**src/rtl/ccff_chain_mem_param_if.sv**
```systemverilog
// Configuration-chain programming bus.
//   master : drives ccff_head, ccff_shift_en, ccff_rotate, ccff_commit;
//            observes ccff_tail, mem_out, mem_outb, shift_cnt, chain_full, commit_err.
//   slave  : the chain block itself (directions reversed).
// NUM_BITS must match the NUM_BITS of the attached ccff_chain_mem_param.
interface ccff_chain_mem_param_if #(
  parameter int unsigned NUM_BITS = 16
);
  localparam int unsigned CNT_W = $clog2(NUM_BITS + 1);

  logic                ccff_head;
  logic                ccff_shift_en;
  logic                ccff_rotate;
  logic                ccff_commit;
  logic                ccff_tail;
  logic [NUM_BITS-1:0] mem_out;
  logic [NUM_BITS-1:0] mem_outb;
  logic [CNT_W-1:0]    shift_cnt;
  logic                chain_full;
  logic                commit_err;

  modport master (
    output ccff_head, ccff_shift_en, ccff_rotate, ccff_commit,
    input  ccff_tail, mem_out, mem_outb, shift_cnt, chain_full, commit_err
  );

  modport slave (
    input  ccff_head, ccff_shift_en, ccff_rotate, ccff_commit,
    output ccff_tail, mem_out, mem_outb, shift_cnt, chain_full, commit_err
  );
endinterface

```
**src/rtl/ccff_chain_mem_param.sv**
```systemverilog
// Serial configuration chain with optional double-buffered outputs.
//   prog_clk   : programming clock, rising edge
//   prog_reset : asynchronous active-high reset
//   bus        : slave side of ccff_chain_mem_param_if
//                ccff_head/shift_en/rotate/commit in;
//                ccff_tail, mem_out, mem_outb, shift_cnt, chain_full, commit_err out.
// SHADOW=1: mem_out is a separate active register loaded by an accepted commit.
// SHADOW=0: mem_out taps the chain directly and commit is ignored.
module ccff_chain_mem_param #(
  parameter  int unsigned NUM_BITS = 16,
  parameter  bit          SHADOW   = 1'b1,
  localparam int unsigned CNT_W    = $clog2(NUM_BITS + 1)
) (
  input logic                    prog_clk,
  input logic                    prog_reset,
  ccff_chain_mem_param_if.slave  bus
);

  typedef enum logic [1:0] {
    EMPTY,
    LOADING,
    FULL
  } state_t;

  localparam logic [CNT_W-1:0] CNT_MAX = CNT_W'(NUM_BITS);

  state_t              state;
  logic [NUM_BITS-1:0] chain, chain_nxt;
  logic [NUM_BITS-1:0] active, active_nxt;
  logic [NUM_BITS-1:0] mem_w;
  logic [CNT_W-1:0]    cnt, cnt_nxt;
  logic                err, err_nxt;
  logic                feed_bit;

  // The counter is the state register; the enum is a decode of it.
  always_comb begin
    if (cnt == '0)          state = EMPTY;
    else if (cnt == CNT_MAX) state = FULL;
    else                    state = LOADING;
  end

  assign feed_bit = bus.ccff_rotate ? chain[NUM_BITS-1] : bus.ccff_head;

  // A commit (shadow build only) takes priority over a same-cycle shift:
  // it is judged on the pre-edge count and the shift is dropped.
  always_comb begin
    chain_nxt  = chain;
    active_nxt = active;
    cnt_nxt    = cnt;
    err_nxt    = err;
    if (SHADOW && bus.ccff_commit) begin
      if (state == FULL) begin
        active_nxt = chain;
        cnt_nxt    = '0;
        err_nxt    = 1'b0;
      end else begin
        err_nxt    = 1'b1;
      end
    end else if (bus.ccff_shift_en) begin
      chain_nxt    = chain << 1;
      chain_nxt[0] = feed_bit;
      if (state != FULL) cnt_nxt = cnt + 1'b1;
    end
  end

  always_ff @(posedge prog_clk or posedge prog_reset) begin
    if (prog_reset) begin
      chain  <= '0;
      active <= '0;
      cnt    <= '0;
      err    <= 1'b0;
    end else begin
      chain  <= chain_nxt;
      active <= active_nxt;
      cnt    <= cnt_nxt;
      err    <= err_nxt;
    end
  end

  assign mem_w          = SHADOW ? active : chain;
  assign bus.mem_out    = mem_w;
  assign bus.mem_outb   = ~mem_w;
  assign bus.ccff_tail  = chain[NUM_BITS-1];
  assign bus.shift_cnt  = cnt;
  assign bus.chain_full = (state == FULL);
  assign bus.commit_err = err;

endmodule

```
**src/flat_wrapper.sv**
```systemverilog
// flat-port wrapper written by rule: the top's interface ports become plain ports
module ccff_chain_mem_param_flat 
#(
  parameter  int unsigned NUM_BITS = 16,
  parameter  bit          SHADOW   = 1'b1,
  localparam int unsigned CNT_W    = $clog2(NUM_BITS + 1)
)
  (prog_clk, prog_reset, bus_ccff_head, bus_ccff_shift_en, bus_ccff_rotate, bus_ccff_commit, bus_ccff_tail, bus_mem_out, bus_mem_outb, bus_shift_cnt, bus_chain_full, bus_commit_err);
  ccff_chain_mem_param_if #(.NUM_BITS(NUM_BITS)) bus_i ();
  input logic prog_clk;
  input logic prog_reset;
  input wire logic [$bits(bus_i.ccff_head)-1:0] bus_ccff_head;
  input wire logic [$bits(bus_i.ccff_shift_en)-1:0] bus_ccff_shift_en;
  input wire logic [$bits(bus_i.ccff_rotate)-1:0] bus_ccff_rotate;
  input wire logic [$bits(bus_i.ccff_commit)-1:0] bus_ccff_commit;
  output wire logic [$bits(bus_i.ccff_tail)-1:0] bus_ccff_tail;
  output wire logic [$bits(bus_i.mem_out)-1:0] bus_mem_out;
  output wire logic [$bits(bus_i.mem_outb)-1:0] bus_mem_outb;
  output wire logic [$bits(bus_i.shift_cnt)-1:0] bus_shift_cnt;
  output wire logic [$bits(bus_i.chain_full)-1:0] bus_chain_full;
  output wire logic [$bits(bus_i.commit_err)-1:0] bus_commit_err;
  assign bus_i.ccff_head = bus_ccff_head;
  assign bus_i.ccff_shift_en = bus_ccff_shift_en;
  assign bus_i.ccff_rotate = bus_ccff_rotate;
  assign bus_i.ccff_commit = bus_ccff_commit;
  assign bus_ccff_tail = bus_i.ccff_tail;
  assign bus_mem_out = bus_i.mem_out;
  assign bus_mem_outb = bus_i.mem_outb;
  assign bus_shift_cnt = bus_i.shift_cnt;
  assign bus_chain_full = bus_i.chain_full;
  assign bus_commit_err = bus_i.commit_err;
  ccff_chain_mem_param #(.NUM_BITS(NUM_BITS), .SHADOW(SHADOW)) u_core (.prog_clk(prog_clk), .prog_reset(prog_reset), .bus(bus_i));
endmodule
```
**config.mk**
```make
export PLATFORM = asap7
export DESIGN_NAME = ccff_chain_mem_param_flat
export DESIGN_NICKNAME = d
export VERILOG_FILES = /design/src/rtl/ccff_chain_mem_param_if.sv /design/src/rtl/ccff_chain_mem_param.sv /design/src/flat_wrapper.sv
export SDC_FILE = /design/constraint.sdc
export NUM_CORES = 1
export LEC_CHECK = 0
export BUFFER_PORTS_ARGS = -buffer_cell BUFx2_ASAP7_75t_R
export CORE_ASPECT_RATIO = 0.6
export CORE_MARGIN = 1
export CORE_UTILIZATION = 40
export CORNER = BC
export CTS_CLUSTER_SIZE = 8
export DETAILED_ROUTE_END_ITERATION = 16
export PLACE_DENSITY = 0.75
export SYNTH_ARGS = -nofsm -noshare
export SYNTH_HDL_FRONTEND = slang
export SYNTH_SLANG_ARGS = --single-unit
```
**constraint.sdc**
```tcl
# times in ps, capacitances in fF
create_clock -name prog_clk -period 156 [get_ports prog_clk]
set_clock_uncertainty 15 [all_clocks]
set_input_delay 31.2 -clock prog_clk [delete_from_list [all_inputs] [get_ports prog_clk]]
set_output_delay 31.2 -clock prog_clk [all_outputs]
set_load 5 [all_outputs]
```
**asap7_excerpts/config.mk**
```make
# From asap7/config.mk (excerpt)
# The design's config.mk overrides what is set with ?=.
export DONT_USE_CELLS          = *x1p*_ASAP7* *xp*_ASAP7*
export DONT_USE_CELLS          += SDF* ICG*
export IO_PLACER_H             ?= M4
export IO_PLACER_V             ?= M5
export PLACE_DENSITY ?= 0.60
export MIN_ROUTING_LAYER       ?= M2
export MIN_CLK_ROUTING_LAYER   ?= M4
export MAX_ROUTING_LAYER       ?= M7
```
**asap7_excerpts/tech.lef**
```lef
# From asap7/lef/asap7_tech_1x_201209.lef (excerpt)
LAYER M1
  TYPE ROUTING ;
  DIRECTION VERTICAL ;
  PITCH 0.036 ;
  WIDTH 0.018 ;
END M1
LAYER M2
  TYPE ROUTING ;
  DIRECTION HORIZONTAL ;
  WIDTH 0.018 ;
  PITCH 0.045 0.036 ;
END M2
LAYER M3
  TYPE ROUTING ;
  DIRECTION VERTICAL ;
  PITCH 0.036 ;
  WIDTH 0.018 ;
END M3
LAYER M4
  TYPE ROUTING ;
  DIRECTION HORIZONTAL ;
  PITCH 0.048 ;
  WIDTH 0.024 ;
END M4
LAYER M5
  TYPE ROUTING ;
  DIRECTION VERTICAL ;
  PITCH 0.048 ;
  WIDTH 0.024 ;
END M5
LAYER M6
  TYPE ROUTING ;
  DIRECTION HORIZONTAL ;
  PITCH 0.064 ;
  WIDTH 0.032 ;
END M6
LAYER M7
  TYPE ROUTING ;
  DIRECTION VERTICAL ;
  PITCH 0.064 ;
  WIDTH 0.032 ;
  TYPE ROUTING ;
  DIRECTION VERTICAL ;
END M7
# From asap7/lef/asap7sc7p5t_28_R_1x_220121a.lef (excerpt)
SITE asap7sc7p5t
  CLASS CORE ;
  SIZE 0.054 BY 0.270 ;
END asap7sc7p5t
```
**asap7_excerpts/setRC.tcl**
```tcl
# From asap7/setRC.tcl (excerpt)
# Resistance in kohm and capacitance in fF, per um of wire. Final timing uses extracted values instead.
set_layer_rc -layer M2 -resistance 4.62311E-02 -capacitance 1.84542E-01
set_layer_rc -layer M3 -resistance 3.63251E-02 -capacitance 1.53955E-01
set_layer_rc -layer M4 -resistance 2.03083E-02 -capacitance 1.89434E-01
set_layer_rc -layer M5 -resistance 1.93005E-02 -capacitance 1.71593E-01
set_layer_rc -layer M6 -resistance 1.18619E-02 -capacitance 1.76146E-01
set_layer_rc -layer M7 -resistance 1.25311E-02 -capacitance 1.47030E-01
set_wire_rc -signal -resistance 3.23151E-02 -capacitance 1.73323E-01
set_wire_rc -clock -resistance 5.13971E-02 -capacitance 1.44549E-01
```
**asap7_excerpts/cells.lib**
```liberty
/* Parts of the Liberty data used for synthesis and timing (excerpt, values as in the source).
   Cells: for some kinds of gate, the type with the most instances after synthesis (run 1). Some
   cells of the worst setup path after layout (run 1) are included. Delay tables are given for some
   arcs of that path, cut to the rows and columns near its slews and loads. Units and nominal
   conditions, the same in each file, are given once. Other cells, attributes and tables are
   omitted. */
/* asap7/lib/NLDM/asap7sc7p5t_AO_RVT_FF_nldm_211120.lib.gz */
library (asap7sc7p5t_AO_RVT_FF_nldm_211120) {
  delay_model : table_lookup;
  capacitive_load_unit (1,ff);
  leakage_power_unit : "1pW";
  time_unit : "1ps";
  voltage_unit : "1V";
  nom_temperature : 0;
  nom_voltage : 0.77;
  operating_conditions (PVT_0P77V_0C) {
    process : 1;
    temperature : 0;
    voltage : 0.77;
  }
  cell (AOI21x1_ASAP7_75t_R) {
    area : 0.11664;
    leakage_power () {
      value : 80.7926;
    }
    pin (Y) {
      direction : output;
      function : "(!A1 * !B) + (!A2 * !B)";
      max_capacitance : 23.04;
    }
    pin (A1) {
      direction : input;
      capacitance : 1.23979;
    }
    pin (A2) {
      direction : input;
      capacitance : 1.08977;
    }
    pin (B) {
      direction : input;
      capacitance : 1.24162;
    }
  }
}
/* asap7/lib/NLDM/asap7sc7p5t_INVBUF_RVT_FF_nldm_220122.lib.gz */
library (asap7sc7p5t_INVBUF_RVT_FF_nldm_211120) {
  lu_table_template (delay_template_7x7_x1) {
    variable_1 : input_net_transition;
    variable_2 : total_output_net_capacitance;
  }
  cell (BUFx6f_ASAP7_75t_R) {
    area : 0.1458;
    leakage_power () {
      value : 260.93;
    }
    pin (Y) {
      direction : output;
      function : "A";
      max_capacitance : 184.32;
      timing () {
        related_pin : "A";
        timing_sense : positive_unate;
        timing_type : combinational;
        cell_rise (delay_template_7x7_x1) {
          index_1 ("5, 10");
          index_2 ("2.88, 5.76, 11.52");
          values ( \
            "11.1796, 12.8783, 15.8158", \
            "12.7552, 14.4453, 17.3573" \
          );
        }
      }
    }
    pin (A) {
      direction : input;
      capacitance : 1.33316;
    }
  }
  cell (INVx1_ASAP7_75t_R) {
    area : 0.04374;
    leakage_power () {
      value : 32.6162;
    }
    pin (Y) {
      direction : output;
      function : "!A";
      max_capacitance : 46.08;
    }
    pin (A) {
      direction : input;
      capacitance : 0.683716;
    }
  }
  cell (INVx2_ASAP7_75t_R) {
    area : 0.05832;
    pin (Y) {
      direction : output;
      function : "!A";
      max_capacitance : 92.16;
      timing () {
        related_pin : "A";
        timing_sense : negative_unate;
        timing_type : combinational;
        cell_rise (delay_template_7x7_x1) {
          index_1 ("10, 20");
          index_2 ("1.44, 2.88");
          values ( \
            "6.27745, 8.52927", \
            "8.25895, 11.2629" \
          );
        }
      }
    }
    pin (A) {
      direction : input;
      capacitance : 1.32045;
    }
  }
}
/* asap7/lib/NLDM/asap7sc7p5t_SIMPLE_RVT_FF_nldm_211120.lib.gz */
library (asap7sc7p5t_SIMPLE_RVT_FF_nldm_250407) {
  lu_table_template (delay_template_7x7) {
    variable_1 : input_net_transition;
    variable_2 : total_output_net_capacitance;
  }
  cell (AND3x1_ASAP7_75t_R) {
    area : 0.08748;
    cell_leakage_power : 64.4823;
    leakage_power () {
      value : 64.4823;
    }
    pin (Y) {
      direction : output;
      function : "(A * B * C)";
      max_capacitance : 46.08;
    }
    pin (A) {
      direction : input;
      capacitance : 0.653322;
    }
    pin (B) {
      direction : input;
      capacitance : 0.612447;
    }
    pin (C) {
      direction : input;
      capacitance : 0.645417;
    }
  }
  cell (AND4x1_ASAP7_75t_R) {
    area : 0.10206;
    pin (Y) {
      direction : output;
      function : "(A * B * C * D)";
      max_capacitance : 46.08;
      timing () {
        related_pin : "D";
        timing_sense : positive_unate;
        timing_type : combinational;
        cell_rise (delay_template_7x7) {
          index_1 ("10, 20");
          index_2 ("1.44, 2.88, 5.76");
          values ( \
            "25.022, 29.858, 38.2563", \
            "26.0617, 30.894, 39.2961" \
          );
        }
      }
    }
    pin (A) {
      direction : input;
      capacitance : 0.65759;
    }
    pin (B) {
      direction : input;
      capacitance : 0.613859;
    }
    pin (C) {
      direction : input;
      capacitance : 0.612111;
    }
    pin (D) {
      direction : input;
      capacitance : 0.630056;
    }
  }
  cell (NAND2x1_ASAP7_75t_R) {
    area : 0.08748;
    pin (Y) {
      direction : output;
      function : "(!A) + (!B)";
      max_capacitance : 46.08;
      timing () {
        related_pin : "A";
        timing_sense : negative_unate;
        timing_type : combinational;
        cell_fall (delay_template_7x7) {
          index_1 ("10, 20, 40");
          index_2 ("1.44, 2.88");
          values ( \
            "8.19198, 11.166", \
            "9.55224, 12.9468", \
            "11.3913, 15.4823" \
          );
        }
      }
    }
    pin (A) {
      direction : input;
      capacitance : 1.07898;
    }
    pin (B) {
      direction : input;
      capacitance : 1.08055;
    }
  }
}
/* asap7/lib/NLDM/asap7sc7p5t_SEQ_RVT_FF_nldm_220123.lib */
library (asap7sc7p5t_SEQ_RVT_FF_nldm_220123) {
  lu_table_template (delay_template_7x7) {
    variable_1 : input_net_transition;
    variable_2 : total_output_net_capacitance;
  }
  cell (DFFASRHQNx1_ASAP7_75t_R) {
    area : 0.37908;
    leakage_power () {
      value : 190.671;
    }
    pin (QN) {
      direction : output;
      function : "IQN";
      max_capacitance : 46.08;
      timing () {
        related_pin : "CLK";
        timing_sense : non_unate;
        timing_type : rising_edge;
        cell_rise (delay_template_7x7) {
          index_1 ("10, 20, 40");
          index_2 ("1.44, 2.88, 5.76");
          values ( \
            "42.001, 47.8334, 57.5094", \
            "44.7092, 50.5411, 60.2201", \
            "48.6359, 54.4694, 64.1477" \
          );
        }
      }
    }
    pin (CLK) {
      direction : input;
      capacitance : 0.503152;
    }
    pin (D) {
      direction : input;
      capacitance : 0.623429;
    }
    pin (RESETN) {
      direction : input;
      capacitance : 0.802909;
    }
    pin (SETN) {
      direction : input;
      capacitance : 1.16446;
    }
    ff (IQN,IQNN) {
      clear : "!SETN";
      clocked_on : "CLK";
      next_state : "!D";
      preset : "!RESETN";
    }
  }
}
```
The excerpt's cells in the synthesized netlist (run 1).
Instances and area: DFFASRHQNx1 (number 38, area 14.405 sq um); AOI21x1 (number 32, area 3.732 sq um); INVx1 (number 27, area 1.181 sq um); AND3x1 (number 18, area 1.575 sq um); AND4x1 (number 11, area 1.123 sq um); BUFx6f (number 4, area 0.583 sq um); NAND2x1 (number 2, area 0.175 sq um); other types (19) (number 34, area 3.966 sq um); all cells (number 166, area 26.740 sq um).

Slew, load and delay along the final worst setup path (run 1). With extracted wires. A load is pins plus wire; the timer also models wire resistance, so a delay can differ from the table's value at that load.

Kind: register -> output. Launch clock arrival: 38.0 ps.

Arc by arc: DFFASRHQNx1 (arc CLK->QN, transitions rise->rise, input wire delay 0.0 ps, slew at the input 25.4 ps, fanout 2, load capacitance 1.65 fF, cell delay 46.5 ps); AND4x1 (arc D->Y, transitions rise->rise, input wire delay 0.1 ps, slew at the input 19.8 ps, fanout 2, load capacitance 2.08 fF, cell delay 28.1 ps); NAND2x1 (arc A->Y, transitions rise->fall, input wire delay 0.2 ps, slew at the input 18.8 ps, fanout 2, load capacitance 2.39 fF, cell delay 11.5 ps); INVx2 (arc A->Y, transitions fall->rise, input wire delay 0.3 ps, slew at the input 16.0 ps, fanout 1, load capacitance 1.50 fF, cell delay 7.5 ps); BUFx6f (arc A->Y, transitions rise->rise, input wire delay 0.2 ps, slew at the input 8.8 ps, fanout 1, load capacitance 5.12 fF, cell delay 13.5 ps).

Arrival: 146.3 ps. Required time: 109.8 ps. Setup slack: -36.5 ps.

==> results.md, run 1 <==
* Fin crit period at about 190 ps
* Worst-Margin Slew at between 70 and 80 ps
* CTS Buf Count at 5
* Overall power at 1.36 mW
* Final net count at just under 300
* Slew Limit Fails at 0
* Worst setup EP type: output port
* Worst Hold Slack at ~3.3 ps
* Setup CP Type: register to output port
* RePlAce Congestion at between 0.5 and 0.6
* Clk slew on worst S/H paths at around 25 ps
* Area leader, netlist: DFFASRHQNx1
* # IOs at between 40 and 50
* Final Hold Vio Count at 0
* Final worst setup slack at -36.5 ps
* Congestion Overflow GR at 0
* Worst Path Arrival at 146 ps
* Switching portion of total power at 0.360
* Max VDD drop at 17.4 mV
* Share of layout cells above drive strength 1 at 0.425
* Startpoint types: register
* Comb power frac at 0.451
* Antenna Cells at 0
* Routed vias at 2093
* Core Region at 65.1 sq um
* Via density at 6.19
* Max Fclk at between 5 and 6 GHz
* Max cap viols at 0
* Final Cycle Share at 1.23
* Setup violations, final at 53
* Cell area after synthesis at 26.7 sq um
* Largest net degree at the start of global routing at 39
* DRC at 0
* Post-route ant nets at 0
* H-tree levels at 2
* Ranking of synthesized cells by area: DFFASRHQNx1, AOI21x1, AND3x1
* Sequential share of power at 0.358
* Netlist cell types at 26
* CTS tree: done
* Tot GR Track Use at 0.0688
* Drt first pass iters at 4
* First-pass GRT wire length at 921 microns
* Drt first-iter violations at 35
* Clock net sink count at 38
* Seq/Total Area, Yosys at 0.539
* Layout fillers at between 300 and 400
* Outcome: finished with violations
* Rows at 23
* P_leak at 26.0 nW
* DIE WIDTH at around 13 microns
* Failing checks: negative setup slack
* WP data required at 110 ps
* Power Internal at 0.871 mW
* HP Class: input port to asynchronous set/reset pin
* Psw at about 0.49 mW
* Register bit total from synthesis at 38
* Root Buffer Master: BUFx2
* RSZ-0062 raised after global routing: true
* Area growth, synth to finish at 44.1%
* Clock Latency Late Sink at 40 ps
* Die Area at around 100 sq um
* Final Util at 0.592
* Port-buffer cells at 45
* Chip Height at 8.33 microns
* Slew margin rel. at 0.778
* Clock power frac at 0.191
* Share of the synthesized area in the top cell type at 0.539
* Vias in the first global route at 1900
* CTS Buffer Depth at 2
* Warnings, synthesis at 1
* Pwr Density at 35300 nW/um^2
* Worst Path Max Fanout at 2
* Drt wl/cell at 1.70 microns
* Synthesized area per cell at between 0.15 and 0.2 sq um
* Initial core utilization at 0.411
* Synth Instances at 166
* Total wire length at 573 microns
* DPL Wire Length at 394 microns
## Yosys cell counts, drive strengths merged
cell type  number
NOR2            3
AND2            2
OR5             1
NOR3            1
AND3           18
INV            27
DFFASRHQN      38
OR4             1
NAND3           1
BUF            13
AOI21          32
AND4           17
XNOR2           3
OA211           1
AO22            1
TIEHI           1
OA21            2
AO21            1
NAND2           2
AO32            1
## state kept, by name, indices dropped and copies added (netlist names)
register,cells
u_core.bus.shift_cnt,5
u_core.chain,16
u_core.bus.mem_out,16
u_core.bus.commit_err,1
## worst paths after layout
check | to | depth (start not counted) | from | slack (ps)
min in group prog_clk | u_core.chain[0] | 4 | bus_ccff_rotate | 4
worst min register to register | u_core.chain[2] | 1 | u_core.chain[2] | 27
worst min-delay path | u_core.bus.mem_out[9] | 4 | prog_reset | 3
max in group asynchronous | u_core.bus.mem_out[11] | 4 | prog_reset | 97
worst max register to register | u_core.bus.mem_out[1] | 5 | u_core.bus.shift_cnt[0] | -8
worst max-delay path | bus_chain_full | 4 | u_core.bus.shift_cnt[0] | -37
## stage by stage
step / std cells / instance area [sq um] / TNS [ps] / setup WS, ps
floorplan: 203 / 28.4 / -174 / -15.7
global placement: 301 / 33.7 / -10.8 / -1.90
detailed placement: 301 / 33.7 / -27.0 / -3.84
CTS: 333 / 37.8 / -375 / -36.0
global route: 338 / 38.5 / -654 / -44.0
finish: 338 / 38.5 / -360 / -36.5
## power groups by stage
stage | Clock, mW | Combinational [mW] | Sequential [mW]
3_3_place_gp | 0 | 0.436 | 0.501
4_1_cts | 0.264 | 0.584 | 0.487
5_1_grt | 0.273 | 0.637 | 0.492
2_1_floorplan | 0 | 0.276 | 0.540
6_report | 0.260 | 0.614 | 0.488
3_5_place_dp | 0 | 0.439 | 0.502
## critical path, cell delays in order, from the launching register on
cell and delay [ps]:
DFFASRHQNx1 47, AND4x1 28, NAND2x1 11, INVx2 8, BUFx6f 14
## layout by cell type (no fill, tap or decap)
cell type	count
AOI21x1	32
AND4x1	11
AND3x1	18
AND4x2	6
INVx3	3
AO32x1	1
NAND2x1	2
AO21x1	1
INVx2	4
BUFx3	71
OR4x1	1
BUFx6f	16
BUFx12	2
DFFASRHQNx1	38
OA21x2	2
NOR2x1	3
OR5x1	1
AO22x1	1
BUFx12f	1
XNOR2x2	3
NAND3x2	1
BUFx2	11
AND2x2	2
NOR3x2	1
OA211x2	1
TIEHIx1	38
INVx1	21
## cell families after synthesis
family / count (synthesis) / share of synthesized area
flops: 38 / 0.539
other cells: 1 / 0.00164
buf+inv: 40 / 0.103
compound gates: 38 / 0.164
xor+xnor: 3 / 0.0180
simple gates: 46 / 0.175
## timing repair
item / 4_1_cts / 5_1_grt
endpoints found under the setup margin: 56 / 59
hold endpoints to repair: 38 / 0
hold buffers: 1 / 0
pin swaps: 16 / 4
resized for setup: 64 / 8
cloned: 0 / 0
setup buffers: 25 / 8
## layout make-up
type | count | area [sq um] | share of cell area
Tap cell | 46 | 1.34 | 0.0348
Timing Repair Buffer | 94 | 9.24 | 0.240
Inverter | 27 | 1.30 | 0.0337
Clock buffer | 7 | 0.831 | 0.0216
Clock inverter | 1 | 0.0729 | 0.00189
Sequential cell | 38 | 14.4 | 0.374
Tie cell | 38 | 1.66 | 0.0431
Multi-Input combinational cell | 87 | 9.68 | 0.251
## routing by layer
layer / part of all wire / routed length, microns / global-route usage / vias up
M7: 0 / 0 / 0 / -
M6: 0 / 0 / 0 / 0
M5: 0.033 / 19 / 0.0177 / 0
M4: 0.10 / 59 / 0.0297 / 27
M3: 0.45 / 260 / 0.126 / 147
M2: 0.41 / 233 / 0.164 / 1152
M1: - / - / - / 767
Power figures use the tool's default switching activity.
==> run 2: changes to the inputs <==
--- a/config.mk
+++ b/config.mk
@@ -7,7 +7,7 @@
 export LEC_CHECK = 0
 export BUFFER_PORTS_ARGS = -buffer_cell BUFx2_ASAP7_75t_R
 export CORE_ASPECT_RATIO = 0.6
-export CORE_MARGIN = 1
+export CORE_MARGIN = 0.5
 export CORE_UTILIZATION = 40
 export CORNER = BC
 export CTS_CLUSTER_SIZE = 8
==> run 2 against run 1 <==
The flow still finishes with violations (negative setup slack). Via count rose by 0.67%. Final cell count increased by 1.5%. Setup slack improved by 2.0 ps.
==> results.md, run 2 (synthesized netlist as in run 1, its figures left out) <==
* Most common cell after layout, fill and taps aside: BUFx3 (unchanged)
* Largest net degree at the start of global routing at 39 (unchanged)
* Die Area at 84.7 sq um (was 105 sq um)
* Final worst setup slack at -34.5 ps (was -36.5 ps)
* Max cap viols at 0 (unchanged)
* CP peak stage delay at 46 ps (was 47 ps)
* Slew Limit Fails at 0 (unchanged)
* Cells after DPL at 301 (unchanged)
* Fin crit period at 191 ps (was 193 ps)
* Drt first-iter violations at 52 (was 35)
* HP Class: input port to asynchronous set/reset pin (unchanged)
* Overall power at 1.36 mW (about the same)
* Final Cycle Share at 1.22 (was 1.23)
* Dpl ws at -9.62 ps (was -3.84 ps)
* Clock net sink count at 38 (unchanged)
* Psw at 0.492 mW (was 0.491 mW)
* Commonest non-fill, non-tap cells in the layout: BUFx3, DFFASRHQNx1, TIEHIx1 (unchanged)
* DRC at 0 (unchanged)
* Startpoint types: register (unchanged)
* Failing checks: negative setup slack (unchanged)
* Final Util at 0.598 (was 0.592)
* Root Buffer Master: BUFx2 (unchanged)
* RePlAce Congestion at 0.494 (was 0.529)
* Initial core utilization at 0.411 (unchanged)
* Final net count at 302 (was 297)
* Tot GR Track Use at 0.0852 (was 0.0688)
* Vias in the first global route at 1944 (was 1900)
* Antenna Cells at 0 (unchanged)
* Layout fillers at 333 (was 348)
* Share of layout cells above drive strength 1 at 0.441 (was 0.425)
* Fin cells at 343 (was 338)
* CTS Buffer Depth at 2 (unchanged)
* RSZ-0062 raised after global routing: true (unchanged)
* CTS tree: done (unchanged)
* DPL Wire Length at 377 microns (was 394 microns)
* Chip Height at 7.33 microns (was 8.33 microns)
* Design area at 38.9 sq um (was 38.5 sq um)
* Multi-input logic area at 9.75 sq um (was 9.68 sq um)
* Pwr Density at 34900 nW/um^2 (was 35300 nW/um^2)
* Worst path cell trace: AND4x2 -> NAND2x2 -> INVx2 -> BUFx6f (was AND4x1 -> NAND2x1 -> INVx2 -> BUFx6f)
* Core Region at 65.1 sq um (unchanged)
* TNS Setup at -406 ps (was -360 ps)
* Total wire length at 562 microns (was 573 microns)
* Worst Hold Slack at 1.96 ps (was 3.31 ps)
* # IOs at 46 (unchanged)
* Port-buffer cells at 45 (unchanged)
* Max Fclk at 5.25 GHz (was 5.19 GHz)
* Placed cell area at 33.5 sq um (was 33.7 sq um)
* Max VDD drop at 16.1 mV (was 17.4 mV)
* P_leak at 26.4 nW (was 26.0 nW)
* Setup violations, final at 55 (was 53)
* Via density at 6.14 (was 6.19)
* Setup CP Type: register to output port (unchanged)
* Congestion Overflow GR at 0 (unchanged)
* Routed vias at 2107 (was 2093)
* CP max-delay cell: DFFASRHQNx1 (unchanged)
* Comb power frac at 0.460 (was 0.451)
* DIE WIDTH at 11.6 microns (was 12.6 microns)
* Slew margin rel. at 0.752 (was 0.778)
* H-tree levels at 2 (unchanged)
* Sequential share of power at 0.359 (was 0.358)
* Power Internal at 0.867 mW (was 0.871 mW)
* Worst Path Arrival at 144 ps (was 146 ps)
* Worst-Margin Slew at 79.4 ps (was 71.0 ps)
* Clock power frac at 0.181 (was 0.191)
* Drt wl/cell at 1.64 microns (was 1.70 microns)
* WP data required at 110 ps (about the same)
* Final Hold Vio Count at 0 (unchanged)
* Drt first pass iters at 2 (was 4)
* First-pass GRT wire length at 888 microns (was 921 microns)
* Post-route ant nets at 0 (unchanged)
* Area growth, synth to finish at 45.4% (was 44.1%)
* CTS Buf Count at 5 (unchanged)
* Clk slew on worst S/H paths at 27 ps (was 25 ps)
* Rows at 23 (unchanged)
* Switching portion of total power at 0.362 (was 0.360)
* Worst Path Max Fanout at 2 (unchanged)
* Outcome: finished with violations (unchanged)
* Reg area at 14.4 sq um (unchanged)
* Worst setup EP type: output port (unchanged)
* Clock Latency Late Sink at 39 ps (was 40 ps)
run 2: cell type report:
class | instances | share of cell area
Tie cell | 38 | 0.0427
Multi-Input combinational cell | 87 | 0.251
Sequential cell | 38 | 0.370
Clock buffer | 8 | 0.0217
Timing Repair Buffer | 99 | 0.246
Inverter | 27 | 0.0334
Tap cell | 46 | 0.0345
run 2: path summary, 6_finish.rpt:
path / startpoint / endpoint / slack [ps] / depth (start not counted)
setup / recovery: u_core.bus.shift_cnt[2] / bus_chain_full / -35 / 4
hold / removal: prog_reset / u_core.bus.mem_out[8] / 2 / 4
setup reg to reg: u_core.bus.shift_cnt[2] / u_core.bus.mem_out[15] / -14 / 5
hold reg to reg: u_core.chain[5] / u_core.chain[5] / 27 / 1
max in group asynchronous: prog_reset / u_core.chain[12] / 95 / 4
min in group prog_clk: bus_ccff_rotate / u_core.chain[0] / 5 / 4
run 2: metal layers:
metal	wire length, microns	vias to the layer above	track usage
M1	-	778	-
M2	219	1180	0.201
M3	271	123	0.171
M4	53	26	0.0244
M5	17	0	0.0207
M6	0	0	0
M7	0	-	0
run 2: repair_timing:
| action | in CTS | in global routing |
|---|---|---|
| resized for setup | 67 | 3 |
| setup endpoints to repair | 56 | 59 |
| gates cloned | 0 | 1 |
| hold buffers | 1 | 0 |
| hold endpoints to repair | 38 | 0 |
| setup buffers | 28 | 9 |
| pin swaps | 2 | 1 |
run 2: worst max-delay path, delay by kind of cell (launching register included):
kind / cells / cell delay, ps
buf+inv: 2 / 19
simple gates: 2 / 39
flops: 1 / 46
run 2: power groups by stage:
stage	Clock, mW	Combinational (mW)	Sequential, mW
finish	0.246	0.625	0.487
global placement	0	0.423	0.501
floorplan	0	0.276	0.540
detailed placement	0	0.428	0.502
global route	0.257	0.644	0.491
CTS	0.248	0.596	0.487
==> run 3: changes to the inputs <==
--- a/config.mk
+++ b/config.mk
@@ -12,7 +12,8 @@
 export CORNER = BC
 export CTS_CLUSTER_SIZE = 8
 export DETAILED_ROUTE_END_ITERATION = 16
-export PLACE_DENSITY = 0.75
+export MAX_ROUTING_LAYER = M5
+export PLACE_DENSITY = 0.73
 export SYNTH_ARGS = -nofsm -noshare
 export SYNTH_HDL_FRONTEND = slang
 export SYNTH_SLANG_ARGS = --single-unit
==> constraint.sdc (replaced) <==
# times in ps, capacitances in fF
create_clock -name prog_clk -period 190 [get_ports prog_clk]
set_clock_uncertainty 15 [all_clocks]
set_input_delay 38 -clock prog_clk [delete_from_list [all_inputs] [get_ports prog_clk]]
set_output_delay 38 -clock prog_clk [all_outputs]
set_load 5 [all_outputs]
==> run 3 against run 2 <==
Via count shrank 9.5%. Total power shrank 27%. Critical endpoint unchanged. Final cell count shrank 9.0%. Wire length shrank 13%. First-iteration DRC count grew 33%. The flow still finishes with violations (negative setup slack). Non-clock buffer count shrank 31. Utilization shrank 6.3 points. Register-to-register slack gained 25 ps.
==> results.md, run 3 (synthesized netlist as in run 1, its figures left out) <==
* Total wire length at 491 microns (was 562 microns)
* Root Buffer Master: BUFx2 (unchanged)
* Drt wl/cell at 1.57 microns (was 1.64 microns)
* M2 Usage GRT at 0.191 (was 0.201)
* Power Internal at 0.620 mW (was 0.867 mW)
* Fin crit period at 201 ps
* Most common cell after layout, fill and taps aside: BUFx2 (was BUFx3)
* Routed vias at 1907 (was 2107)
* HP Class: input port to asynchronous set/reset pin (unchanged)
* H-tree levels at 2 (unchanged)
* Final Cycle Share at 1.06
* Failing checks: negative setup slack (unchanged)
* CP startpoint: u_core.bus.shift_cnt[2] (unchanged)
* CTS Buf Count at 5 (unchanged)
* Port-buffer cells at 45 (unchanged)
* Setup violations, final at 1 (was 55)
* # hold bufs at CTS at 0 (was 1)
* Setup CP Type: register to output port (unchanged)
* First-pass GRT wire length at 815 microns (was 888 microns)
* Final Hold Vio Count at 0 (unchanged)
* RSZ-0062 raised after global routing: true (unchanged)
* Initial core utilization at 0.411 (unchanged)
* GRT M4 Usage at 0.0310 (was 0.0244)
* Final worst setup slack at -11.3 ps (was -34.5 ps)
* Vias in the first global route at 1705 (was 1944)
* Via density at 6.11 (was 6.14)
* Clk slew on worst S/H paths at 25 ps (was 27 ps)
* Clock net sink count at 38 (unchanged)
* Worst-Margin Slew at 93.1 ps (was 79.4 ps)
* Overall power at 0.989 mW (was 1.36 mW)
* CTS tree: done (unchanged)
* Drt first pass iters at 2 (unchanged)
* Max Fclk at 4.97 GHz
* Grt peak-use layer: M2 (unchanged)
* M3 Resource Use GR at 0.140 (was 0.171)
* Share of layout cells above drive strength 1 at 0.365 (was 0.441)
* Commonest non-fill, non-tap cells in the layout: BUFx2, DFFASRHQNx1, TIEHIx1 (was BUFx3, DFFASRHQNx1, TIEHIx1)
* Slew margin rel. at 0.709 (was 0.752)
* Max VDD drop at 13.0 mV (was 16.1 mV)
* Worst Path Arrival at 148 ps (was 144 ps)
* Drt first-iter violations at 69 (was 52)
* Tot GR Track Use at 0.101 (was 0.0852)
* CTS Buffer Depth at 2 (unchanged)
* R2R cell count at 5 (unchanged)
* RePlAce Congestion at 0.583 (was 0.494)
* DIE WIDTH at 11.6 microns (unchanged)
* Clock power frac at 0.200 (was 0.181)
* Reg2reg start: u_core.bus.shift_cnt[2] (unchanged)
* Rows at 23 (unchanged)
* Post-route ant nets at 0 (unchanged)
* DRC at 0 (unchanged)
* Worst setup EP type: output port (unchanged)
* Sequential share of power at 0.407 (was 0.359)
* Outcome: finished with violations (unchanged)
* Psw at 0.369 mW (was 0.492 mW)
* # IOs at 46 (unchanged)
* Pwr Density at 28500 nW/um^2 (was 34900 nW/um^2)
* WP data required at 137 ps (was 110 ps)
* Worst Path Max Fanout at 3 (was 2)
* Fin cells at 312 (was 343)
* Area growth, synth to finish at 30.0% (was 45.4%)
* Slew Limit Fails at 0 (unchanged)
* Cells after DPL at 298 (was 301)
* Switching portion of total power at 0.373 (was 0.362)
* Max cap viols at 0 (unchanged)
* Congestion Overflow GR at 0 (unchanged)
* Design area at 34.8 sq um (was 38.9 sq um)
* DPL Wire Length at 351 microns (was 377 microns)
* Core Region at 65.1 sq um (unchanged)
* P_leak at 20.9 nW (was 26.4 nW)
* Antenna Cells at 0 (unchanged)
* Clock Latency Late Sink at 39 ps (about the same)
* Placed cell area at 33.0 sq um (was 33.5 sq um)
* Startpoint types: register (unchanged)
* Final Util at 0.534 (was 0.598)
* Final net count at 271 (was 302)
* Largest net degree at the start of global routing at 39 (unchanged)
* TNS Setup at -11.3 ps (was -406 ps)
* Comb power frac at 0.392 (was 0.460)
* Chip Height at 7.33 microns (unchanged)
* Die Area at 84.7 sq um (unchanged)
[run 3: cell count changes in the layout (fill, tap and decap cells not counted), moves of 2 or more]
cell,before,now
BUFx4f,2,0
BUFx6f,13,5
BUFx2,12,47
INVx3,2,0
INVx1,21,23
BUFx3,76,22
[run 3: layout make-up]
type / instances / area, sq um
Fill cell: 353 / 30.3
Sequential cell: 38 / 14.4
Multi-Input combinational cell: 87 / 9.62
Timing Repair Buffer: 68 / 5.64
Inverter: 27 / 1.24
Tap cell: 46 / 1.34
Tie cell: 38 / 1.66
Clock buffer: 8 / 0.846
[run 3: critical path: stages, from the launching register on]
cell         delay [ps]
DFFASRHQNx1          47
AND4x2               32
NAND2x2               9
INVx2                 7
BUFx6f               13
[run 3: timing repair]
action	CTS	global route
gates resized for setup	7	8
pin swaps	2	1
setup buffers	3	3
setup endpoints to repair	3	4
[run 3: per-stage QoR]
stage	worst slack, ps	hold slack [ps]
CTS	-14.5	9.00
global placement	16.3	26.3
global route	-16.8	9.09
floorplan	10.5	24.4
finish	-11.3	6.66
detailed placement	15.4	26.2
[run 3: per-layer routing]
layer / wire length [microns] / vias to the layer above
M3: 219 / 119
M7: 0 / -
M1: - / 716
M2: 205 / 1045
M4: 48 / 27
M6: 0 / 0
M5: 17 / 0
[run 3: worst paths after layout]
check | to | slack (ps)
min reg2reg | u_core.chain[4] | 27
max | bus_chain_full | -11
min in group prog_clk | u_core.chain[0] | 12
max in group asynchronous | u_core.bus.mem_out[1] | 127
max reg2reg | u_core.bus.mem_out[13] | 11
min | u_core.bus.shift_cnt[1] | 7
[run 3: power by group through the flow]
stage | sequential, mW | combinational [mW] | clock [mW]
final | 0.403 | 0.388 | 0.198
after floorplan | 0.443 | 0.226 | 0
after global placement | 0.412 | 0.337 | 0
after detailed placement | 0.413 | 0.340 | 0
after CTS | 0.403 | 0.368 | 0.201
after global routing | 0.406 | 0.402 | 0.211
